===== config.mk =====
export PLATFORM = asap7
export DESIGN_NAME = pq_release
export DESIGN_NICKNAME = d
export VERILOG_FILES = /design/src/rtl/pq_pkg.sv /design/src/rtl/pq_obuf.sv /design/src/rtl/pq_release.sv
export SDC_FILE = /design/constraint.sdc
export NUM_CORES = 1
export LEC_CHECK = 0
export ABC_AREA = 1
export BUFFER_PORTS_ARGS = -buffer_cell BUFx2_ASAP7_75t_R
export CAP_MARGIN = 20
export CORE_ASPECT_RATIO = 0.8
export CORE_MARGIN = 0.75
export CORE_UTILIZATION = 60
export CORNER = BC
export DETAILED_ROUTE_END_ITERATION = 8
export GPL_ROUTABILITY_DRIVEN = 0
export PLACE_DENSITY = 0.86
export SYNTH_ARGS = -nofsm -noshare
export SYNTH_HDL_FRONTEND = slang
export SYNTH_SLANG_ARGS = --single-unit

===== constraint.sdc =====
# times in ps, capacitances in fF
create_clock -name clk -period 370 [get_ports clk]
set_input_delay 0 -clock clk [delete_from_list [all_inputs] [get_ports clk]]
set_output_delay 0 -clock clk [all_outputs]
set_load 0.5 [all_outputs]

===== src/rtl/pq_pkg.sv =====
// Shared types for the shift-register priority queue and its release consumer.
package pq_pkg;

    localparam int KW = 4;
    localparam int VW = 4;

    typedef struct packed {
        logic [KW-1:0] key;
        logic [VW-1:0] val;
    } kv_t;

    typedef enum logic [1:0] {
        IDLE   = 2'd0,
        POP    = 2'd1,
        SETTLE = 2'd2
    } state_t;

endpackage


===== src/rtl/pq_obuf.sv =====
// Two-entry oldest-first output FIFO that decouples queue pops from the consumer.
module pq_obuf #(
    parameter int W = 8
) (
    input  logic         clk,
    input  logic         rst_n,
    input  logic         wr,
    input  logic [W-1:0] din,
    output logic         valid,
    input  logic         ready,
    output logic [W-1:0] dout,
    output logic [1:0]   count
);

    // Handshake: an entry moves on every cycle where valid && ready at the clock edge;
    // while valid && !ready the head register is untouched, so dout holds stable.
    logic [W-1:0] head;
    logic [W-1:0] tail;
    logic         rd;

    assign valid = (count != 2'd0);
    assign rd    = valid && ready;
    assign dout  = head;

    always_ff @(posedge clk or negedge rst_n) begin
        if (!rst_n) begin
            head  <= '0;
            tail  <= '0;
            count <= 2'd0;
        end else begin
            case ({wr, rd})
                2'b11: begin
                    if (count == 2'd1) begin
                        head <= din;
                    end else begin
                        head <= tail;
                        tail <= din;
                    end
                end
                2'b01: begin
                    head  <= tail;
                    count <= count - 2'd1;
                end
                2'b10: begin
                    // A write into a full buffer is dropped; the caller never issues one.
                    if (count != 2'd2) begin
                        if (count == 2'd0) head <= din;
                        else               tail <= din;
                        count <= count + 2'd1;
                    end
                end
                default: ;
            endcase
        end
    end

endmodule


===== src/rtl/pq_release.sv =====
// Event-scheduler consumer: pops the priority-queue head once its key (release time)
// is due against a local time counter and streams released entries out.
module pq_release
    import pq_pkg::*;
#(
    parameter int KW = pq_pkg::KW,
    parameter int VW = pq_pkg::VW,
    parameter int CW = 16
) (
    input  logic             clk,
    input  logic             rst_n,
    input  logic             en,
    input  logic             tick,
    input  logic [KW+VW-1:0] pq_kvo,
    input  logic             pq_empty,
    output logic             pq_pop,
    output logic             out_valid,
    input  logic             out_ready,
    output logic [KW-1:0]    out_key,
    output logic [VW-1:0]    out_val,
    output logic [KW-1:0]    now,
    output logic [CW-1:0]    rel_cnt,
    output logic [1:0]       buf_cnt,
    output state_t           fsm_state
);

    state_t           state;
    state_t           state_nxt;
    logic             due;
    logic [KW+VW-1:0] buf_dout;

    // Plain unsigned compare: after now wraps, larger keys simply wait for now to catch up.
    assign due = !pq_empty && (pq_kvo[KW+VW-1:VW] <= now);

    always_ff @(posedge clk or negedge rst_n) begin
        if (!rst_n) state <= IDLE;
        else        state <= state_nxt;
    end

    always_comb begin
        state_nxt = state;
        case (state)
            IDLE:    if (en && due && (buf_cnt < 2'd2)) state_nxt = POP;
            POP:     state_nxt = SETTLE;
            SETTLE:  state_nxt = IDLE;
            default: state_nxt = IDLE;
        endcase
    end

    // Only one pop is ever in flight, so checking buf_cnt in IDLE guarantees a free slot.
    assign pq_pop    = (state == POP);
    assign fsm_state = state;

    always_ff @(posedge clk or negedge rst_n) begin
        if (!rst_n) begin
            now     <= '0;
            rel_cnt <= '0;
        end else begin
            if (tick) now <= now + 1'b1;
            if (out_valid && out_ready) rel_cnt <= rel_cnt + 1'b1;
        end
    end

    pq_obuf #(.W(KW + VW)) u_obuf (
        .clk   (clk),
        .rst_n (rst_n),
        .wr    (pq_pop),
        .din   (pq_kvo),
        .valid (out_valid),
        .ready (out_ready),
        .dout  (buf_dout),
        .count (buf_cnt)
    );

    assign out_key = buf_dout[KW+VW-1:VW];
    assign out_val = buf_dout[VW-1:0];

endmodule


==> impl_metrics.env, run 1 <==
export IMPL_first_pass_iters=2
export IMPL_drv_cap=0
export IMPL_arrival_ps=253
export IMPL_grt_pass1_wl_microns=980
export IMPL_fin_crit_sh_pct=61.6
export IMPL_dp_hpwl_microns=417
export IMPL_start_util_pct=61.9
export IMPL_cts_tree="built"
export IMPL_die_w_microns=9.81
export IMPL_cts_root_buffer="BUFx2"
export IMPL_status="complete, no violations"
export IMPL_min_path_type="in -> reg"
export IMPL_yosys_warnings=1
export IMPL_p_leak_nw=21.0
export IMPL_slew_headroom_pct=59.7
export IMPL_first_global_vias=2267
export IMPL_areaGrowthSynthToFinish_pct=27.8
export IMPL_critical_path_class="reg -> reg"
export IMPL_row_count=24
export IMPL_clock_sinks=40
export IMPL_ir_worst_vdd_mv=4.45
export IMPL_die_h_microns=8.15
export IMPL_dp_cells=360
export IMPL_io_pins=48
export IMPL_cts_setup_buffers=0
export IMPL_required_ps=395
export IMPL_period_minus_slack_ps=228
export IMPL_startpoint_type="flip-flop"
export IMPL_diodes=0
export IMPL_hold_viol=0
export IMPL_yosysTopAreaCell="DFFASRHQNx1"
export IMPL_whs_ps=1.39
export IMPL_stdcell_count=405
export IMPL_timing_final_max_slew_violations=0
export IMPL_skew_ps=3.22
export IMPL_path_clk_slew_ps=26
export IMPL_track_usage_pct=9.39
export IMPL_synth_seq_cells=40
export IMPL_port_buffers=47
export IMPL_power_density_nw_per_um2=19600
export IMPL_final_nets=370
export IMPL_wl_m3_microns=269
export IMPL_seq_area_frac_synth_pct=45.8
export IMPL_routed_via_count=2291
export IMPL_core_area_sq_um=53.5
export IMPL_clock_tree_buffer_depth=2
export IMPL_netlist_area_sq_um=33.1
export IMPL_fillCellCount=291
export IMPL_drive_gt1_share_pct=38.9
export IMPL_synth_area_top_cells="DFFASRHQNx1 46%, NOR2x1 8.7%, XOR2x2 7.3%"
export IMPL_die_area_sq_um=79.9
export IMPL_crit_path_end_kind="flip-flop"
export IMPL_rsz0062_at_grt="no"
export IMPL_drt_initial_drc_count=18
export IMPL_grt_max_degree=41
export IMPL_syn_inst=233
export IMPL_cts_buffers=5
export IMPL_tns_ps=0
export IMPL_tightest_slew_ps=129
export IMPL_drc=0
export IMPL_wl_per_cell_microns=1.39
export IMPL_grt_ovfl_total=0
export IMPL_vias_per_cell=5.66
export IMPL_synth_cell_type_count=28
export IMPL_crit_fanout=9
export IMPL_clock_latency_ps=39
export IMPL_m4_length_microns=46
export IMPL_wl_m2_microns=225
export IMPL_cts_max_level=2
export IMPL_syn_area_per_cell_sq_um=0.142
export IMPL_synth_top_cell_area_share_pct=45.8
export IMPL_fmaxAchievable_mhz=4390
export IMPL_ant_nets=0
export IMPL_wirelength_microns=563
export IMPL_finalSetupViolations=0
## critical path: stages, from the launching register on
cell and delay (ps):
DFFASRHQNx1 62, AOI21x1 31, AO21x1 48, INVx2 36, AOI21x1 11, BUFx2 16, AOI21x1 8
## cells by family after synthesis
group | synth area share [%]
AND/OR/NAND/NOR | 23.3
buffers and inverters | 8.53
AO/OA/AOI/OAI | 14.6
flip-flops | 45.8
XOR/XNOR | 7.74
other | 0.132
## report_power, final
group / total, mW / internal (mW) / switching [mW]
clock: 0.0889 / 0.0372 / 0.0517
sequential: 0.312 / 0.252 / 0.0597
combinational: 0.431 / 0.216 / 0.215
## cells in the final DEF, fill, tap and decap left out, types with 3 or more instances in the layout
cell type / Yosys / routed
AOI21x1: 18 / 18
NOR3x1: 3 / 3
AO21x1: 7 / 7
NAND2x1: 24 / 24
NOR2x2: 5 / 5
BUFx2: 2 / 91
OR2x2: 6 / 6
OA21x2: 10 / 10
INVx1: 39 / 39
XOR2x2: 15 / 15
OR4x1: 3 / 3
INVx2: 3 / 3
DFFASRHQNx1: 40 / 40
TIEHIx1: 1 / 40
NOR2x1: 33 / 33
OAI21x1: 5 / 5
## Yosys cell counts
cell         instances
NOR2x2               5
AOI22x1              1
XNOR2x2              1
BUFx2                2
BUFx6f               2
TIEHIx1              1
OA21x2              10
NOR3x1               3
AND3x1               1
BUFx3                3
INVx4                2
AOI21x1             18
AO22x1               1
AND2x2               2
OR4x1                3
INVx1               39
OAI21x1              5
INVx2                3
NAND2x1             24
AO21x1               7
XOR2x2              15
OA211x2              2
AND4x1               1
OR2x2                6
DFFASRHQNx1         40
INVx3                1
NAND3x1              2
NOR2x1              33
## what timing repair did
item                                   in CTS  in global routing
gates resized for setup                     0                  0
hold buffers                               37                  0
endpoints found under the hold margin      61                  0
## final cells by class
cell class	instances	area (sq um)	area share, %
clock buffer	8	0.685	1.62
inverter	45	2.13	5.03
multi-input combinational	140	15.1	35.7
sequential	40	15.2	35.8
tap	48	1.40	3.30
tie	40	1.75	4.13
timing repair buffer	84	6.12	14.5
## path summary, 6_finish.rpt
path                                 startpoint             end  slack (ps)  cells after the start
max in group asynchronous                 rst_n  u_obuf.tail[3]         338                      3
worst max-delay path            u_obuf.count[0]  u_obuf.dout[1]         142                      6
worst max register to register  u_obuf.count[0]  u_obuf.dout[1]         142                      6
worst min-delay path                  pq_kvo[6]  u_obuf.tail[6]           1                      5
worst min register to register      rel_cnt[13]     rel_cnt[13]          45                      1
min in group asynchronous                 rst_n          now[1]           4                      3
## metal layers
metal / share of wire [%] / global-route usage [%]
M2: 40 / 21.8
M7: 0 / 0
M3: 48 / 18.3
M6: 0 / 0
M5: 3.7 / 3.23
M4: 8.2 / 2.61
## per-stage QoR
stage	total power, mW	setup WS (ps)	instance area [sq um]	utilization [%]
2_1_floorplan	0.650	184	34.8	-
3_3_place_gp	0.717	164	39.0	72.8
3_5_place_dp	0.724	159	39.0	72.8
4_1_cts	0.833	143	42.4	79.1
5_1_grt	0.866	132	42.4	79.1
6_report	0.832	142	42.4	79.1
## flip-flops by register name, summed over array words and instances, names as in the netlist
register,count
u_obuf.count,2
rel_cnt,16
fsm_state,2
now,4
u_obuf.dout,8
u_obuf.tail,8
(Power assumes the default switching activity.)
==> run 2, diff against run 1 <==
--- a/config.mk
+++ b/config.mk
@@ -10,11 +10,11 @@
 export CAP_MARGIN = 20
 export CORE_ASPECT_RATIO = 0.8
 export CORE_MARGIN = 0.75
-export CORE_UTILIZATION = 60
+export CORE_UTILIZATION = 56
 export CORNER = BC
 export DETAILED_ROUTE_END_ITERATION = 8
 export GPL_ROUTABILITY_DRIVEN = 0
-export PLACE_DENSITY = 0.86
+export PLACE_DENSITY = 0.81
 export SYNTH_ARGS = -nofsm -noshare
 export SYNTH_HDL_FRONTEND = slang
 export SYNTH_SLANG_ARGS = --single-unit
==> constraint.sdc (replaced) <==
# times in ps, capacitances in fF
create_clock -name clk -period 220 [get_ports clk]
set_input_delay 0 -clock clk [delete_from_list [all_inputs] [get_ports clk]]
set_output_delay 0 -clock clk [all_outputs]
set_load 0.5 [all_outputs]
==> run 2 against run 1 <==
Count of clock-buffer cells in the layout down 1; global-route usage down 0.13 points; critical path type unchanged; sequential cell count unchanged; utilization down 5.4 points; clock power up 70%; hold slack better by 0.97 ps; clock skew up 0.47 ps.
==> impl_metrics.env, run 2 (same netlist as run 1, synthesis figures left out) <==
export IMPL_layout_commonest_cell="BUFx2"
export IMPL_reg2reg_from="u_obuf.count[0]"
export IMPL_grt_max_degree=41
export IMPL_final_nets=374
export IMPL_crit_path_start="u_obuf.count[0]"
export IMPL_power_density_nw_per_um2=33000
export IMPL_p_total_mw=1.41
export IMPL_grt_ovfl_total=0
export IMPL_critical_path_class="reg -> reg"
export IMPL_path_common_cell="NOR2x2"
export IMPL_drv_cap=0
export IMPL_timing_final_max_slew_violations=0
export IMPL_cts_root_buffer="BUFx2"
export IMPL_fillCellCount=325
export IMPL_startpoint_type="flip-flop"
export IMPL_grt_pass1_wl_microns=972
export IMPL_vias_per_cell=5.67
export IMPL_drc=0
export IMPL_io_pins=48
export IMPL_cts_tree="built"
export IMPL_ant_nets=0
export IMPL_status="complete, no violations"
export IMPL_multi_input_area_sq_um=15.1
export IMPL_clock_tree_buffer_depth=2
export IMPL_die_area_sq_um=84.6
export IMPL_clock_latency_ps=39
export IMPL_min_path_type="in -> reg"
export IMPL_hold_viol=0
export IMPL_routed_via_count=2326
export IMPL_first_pass_iters=4
export IMPL_die_w_microns=10.1
export IMPL_drt_initial_drc_count=27
export IMPL_crit_chain="AOI21x1 -> NOR2x2 -> NOR2x2 -> NOR2x2 -> OR2x2 -> AOI21x1"
export IMPL_tightest_slew_ps=131
export IMPL_wl_per_cell_microns=1.41
export IMPL_row_count=25
export IMPL_finalSetupViolations=0
export IMPL_largest_register_ffs=16
export IMPL_fin_crit_sh_pct=93.3
export IMPL_slew_headroom_pct=59.0
export IMPL_tns_ps=0
export IMPL_skew_ps=3.69
export IMPL_cts_max_level=2
export IMPL_wirelength_microns=580
export IMPL_track_usage_pct=9.26
export IMPL_port_buffers=47
export IMPL_clock_sinks=40
export IMPL_layout_common_cells="92 x BUFx2, 40 x DFFASRHQNx1, 40 x TIEHIx1, 39 x INVx1, 33 x NOR2x1"
export IMPL_cp_slowest_stage_delay_ps=63
export IMPL_crit_path_end_kind="flip-flop"
export IMPL_ir_worst_vdd_mv=7.30
export IMPL_arrival_ps=232
export IMPL_diodes=0
export IMPL_min_delay_start="pq_kvo[6]"
export IMPL_die_h_microns=8.38
export IMPL_rsz0062_at_grt="no"
export IMPL_crit_fanout=14
export IMPL_start_util_pct=57.2
export IMPL_regMostFlops="rel_cnt"
export IMPL_drive_gt1_share_pct=39.4
export IMPL_fmaxAchievable_mhz=4870
export IMPL_period_minus_slack_ps=205
export IMPL_areaGrowthSynthToFinish_pct=28.9
export IMPL_first_global_vias=2242
export IMPL_critPathSlowestCell="DFFASRHQNx1"
export IMPL_core_area_sq_um=58.0
export IMPL_p_leak_nw=21.3
export IMPL_required_ps=246
export IMPL_dp_hpwl_microns=413
export IMPL_cts_buffers=5
export IMPL_path_clk_slew_ps=25
export IMPL_seq_area_sq_um=15.2
[run 2: path summary, 6_finish.rpt]
check	to	slack, ps	depth (start not counted)
worst max-delay path	u_obuf.dout[5]	15	6
worst min-delay path	u_obuf.tail[6]	2	5
worst max register to register	u_obuf.dout[5]	15	6
max in group asynchronous	fsm_state[0]	186	3
min in group asynchronous	rel_cnt[14]	4	3
worst min register to register	u_obuf.dout[6]	44	3
[run 2: area by class of cell]
cell class	count	area share [%]
timing repair buffer	88	15.1
tap	50	3.41
clock buffer	7	1.57
multi-input combinational	140	35.4
inverter	45	4.98
tie	40	4.10
sequential	40	35.5
[run 2: through the flow]
step	hold slack (ps)	cells	setup slack [ps]	utilization [%]	instance area (sq um)
global placement	18.5	364	25.8	67.6	39.2
CTS	0.120	408	17.2	73.5	42.6
finish	2.37	410	14.7	73.7	42.7
detailed placement	18.6	364	21.7	67.6	39.2
global route	0.929	410	6.25	73.7	42.7
floorplan	-16.9	272	34.4	-	34.8
[run 2: routing by layer]
metal  wire [microns]  GRT usage, %  vias up
M7                  0             0        -
M6                  0             0        0
M5                 30          4.11        0
M4                 43          2.68       35
M3                281          17.5      117
M2                224          21.4     1254
M1                  -             -      920
[run 2: what timing repair did]
action	4_1_cts	5_1_grt
resized for setup	0	0
setup buffers	0	0
hold buffers	37	2
hold endpoints to repair	61	2
[run 2: worst max-delay path: cells and delay by family, from the launching register on]
family             cells  cell delay (ps)
AOI/OAI and AO/OA      2               41
and+or+nand+nor        4               83
DFF                    1               63
[run 2: power by group]
| group | internal (mW) | total (mW) | switching (mW) |
|---|---|---|---|
| clock network | 0.0671 | 0.151 | 0.0842 |
| registers | 0.424 | 0.525 | 0.101 |
| logic | 0.370 | 0.733 | 0.362 |
==> run 3, diff against run 2 <==
--- a/config.mk
+++ b/config.mk
@@ -15,6 +15,7 @@
 export DETAILED_ROUTE_END_ITERATION = 8
 export GPL_ROUTABILITY_DRIVEN = 0
 export PLACE_DENSITY = 0.81
+export SLEW_MARGIN = 20
 export SYNTH_ARGS = -nofsm -noshare
 export SYNTH_HDL_FRONTEND = slang
 export SYNTH_SLANG_ARGS = --single-unit
==> constraint.sdc (replaced) <==
# times in ps, capacitances in fF
create_clock -name clk -period 220 [get_ports clk]
set_input_delay 55 -clock clk [delete_from_list [all_inputs] [get_ports clk]]
set_output_delay 55 -clock clk [all_outputs]
set_load 0.5 [all_outputs]
==> run 3 against run 2 <==
Fmax rose by 1.2%; sequential cell count did not move; non-clock buffer count fell by 38; clock skew rose by 0.40 ps; die area did not move; critical path depth did not move; global-route usage fell by 1.3 points; routed wire length fell by 12%; count of clock-buffer cells in the layout rose by 1; utilization fell by 4.2 points; worst setup slack improved by 2.4 ps; sequential power barely moved; critical path type unchanged; largest cell class unchanged; largest power group unchanged.
==> impl_metrics.env, run 3 (same netlist as run 1, synthesis figures left out) <==
export IMPL_holdBufCountCts=0
export IMPL_clock_latency_ps=39
export IMPL_cts_buffers=5
export IMPL_cts_root_buffer="BUFx2"
export IMPL_gr_usage_m4_pct=3.06
export IMPL_diodes=0
export IMPL_fmaxAchievable_mhz=4930
export IMPL_dp_cells=365
export IMPL_first_pass_iters=4
export IMPL_port_buffers=47
export IMPL_power_density_nw_per_um2=35100
export IMPL_core_area_sq_um=58.0
export IMPL_regMostFlops="rel_cnt"
export IMPL_largest_register_ffs=16
export IMPL_path_buf_inv=0
export IMPL_skew_ps=4.09
export IMPL_drc=0
export IMPL_layout_common_cells="52 x BUFx2, 40 x DFFASRHQNx1, 40 x TIEHIx1, 39 x INVx1, 33 x NOR2x1"
export IMPL_grt_use_m3_pct=13.8
export IMPL_cts_max_level=2
export IMPL_path_clk_slew_ps=29
export IMPL_grt_max_degree=41
export IMPL_final_nets=336
export IMPL_grt_pass1_wl_microns=854
export IMPL_routed_via_count=2124
export IMPL_die_w_microns=10.1
export IMPL_cts_resized_gates=0
export IMPL_grt_ovfl_total=0
export IMPL_startpoint_type="flip-flop"
export IMPL_track_usage_pct=7.95
export IMPL_slew_headroom_pct=60.0
export IMPL_drt_initial_drc_count=36
export IMPL_start_util_pct=57.2
export IMPL_min_path_type="in -> reg"
export IMPL_drv_cap=0
export IMPL_clock_tree_buffer_depth=2
export IMPL_required_ps=246
export IMPL_io_pins=48
export IMPL_dp_hpwl_microns=398
export IMPL_period_minus_slack_ps=203
export IMPL_stdcell_count=373
export IMPL_critPathSlowestCell="DFFASRHQNx1"
export IMPL_hold_viol=0
export IMPL_path_common_cell="NOR2x2"
export IMPL_drive_gt1_share_pct=32.5
export IMPL_ant_nets=0
export IMPL_ir_worst_vdd_mv=8.76
export IMPL_rsz0062_at_grt="no"
export IMPL_p_leak_nw=20.0
export IMPL_arrival_ps=229
export IMPL_first_global_vias=2055
export IMPL_cp_top_family="simple AND/OR/NAND/NOR gates"
export IMPL_die_h_microns=8.38
export IMPL_vias_per_cell=5.69
export IMPL_crit_fanout=14
export IMPL_tightest_slew_ps=128
export IMPL_die_area_sq_um=84.6
export IMPL_critical_path_class="reg -> reg"
export IMPL_timing_final_max_slew_violations=0
export IMPL_crit_chain="AOI21x1 -> NOR2x2 -> NOR2x2 -> NOR2x2 -> OR2x2 -> AOI21x1"
export IMPL_wl_per_cell_microns=1.36
export IMPL_cts_tree="built"
export IMPL_layout_commonest_cell="BUFx2"
export IMPL_row_count=25
export IMPL_tns_ps=0
export IMPL_crit_path_end_kind="flip-flop"
export IMPL_fin_crit_sh_pct=92.2
export IMPL_cts_setup_buffers=0
export IMPL_m2_usage_pct=19.5
export IMPL_cp_slowest_stage_delay_ps=64
export IMPL_finalSetupViolations=0
export IMPL_busiest_layer="M2"
export IMPL_areaGrowthSynthToFinish_pct=21.6
export IMPL_status="complete, no violations"
export IMPL_post_route_util_pct=69.5
export IMPL_clock_sinks=40
export IMPL_wirelength_microns=508
-- run 3: worst reg2reg max path, delay by kind of cell, from the launching register on --
family             cells  stage delay [ps]
and+or+nand+nor        4               85
DFF                    1               64
AOI/OAI and AO/OA      2               42
-- run 3: layout make-up --
| type | count | area [sq um] |
|---|---|---|
| Fill cell | 337 | 17.7 |
| Sequential cell | 40 | 15.2 |
| Multi-Input combinational cell | 140 | 15.1 |
| Timing Repair Buffer | 50 | 3.69 |
| Inverter | 45 | 2.13 |
| Tie cell | 40 | 1.75 |
| Tap cell | 50 | 1.46 |
| Clock buffer | 8 | 1.01 |
-- run 3: worst paths after layout --
path	end	from	slack, ps	cells past startpoint
max	u_obuf.dout[0]	u_obuf.count[0]	17	6
max reg2reg	u_obuf.dout[0]	u_obuf.count[0]	17	6
min reg2reg	rel_cnt[13]	rel_cnt[13]	44	1
min in group asynchronous	rel_cnt[12]	rst_n	34	1
min	u_obuf.dout[7]	pq_kvo[7]	29	3
max in group asynchronous	fsm_state[0]	rst_n	155	1
-- run 3: through the flow --
step	worst slack [ps]	hold slack (ps)	area, sq um	power [mW]
floorplan	34.4	38.1	34.8	1.09
global placement	10.5	43.6	39.3	1.21
detailed placement	7.50	43.7	39.3	1.22
CTS	16.6	28.2	40.3	1.42
global route	8.46	26.3	40.3	1.47
finish	17.1	28.7	40.3	1.41
-- run 3: report_power, final --
group	total (mW)	switching (mW)	internal, mW
Clock	0.203	0.0907	0.113
Sequential	0.524	0.0994	0.424
Combinational	0.688	0.348	0.340
-- run 3: per-layer routing --
layer  up-vias  wire (microns)  part of all wire, %
M1         845               -                    -
M2        1153             218                   43
M3          96             224                   44
M4          30              43                  8.5
M5           0              22                  4.3
M6           0               0                    0
M7           -               0                    0
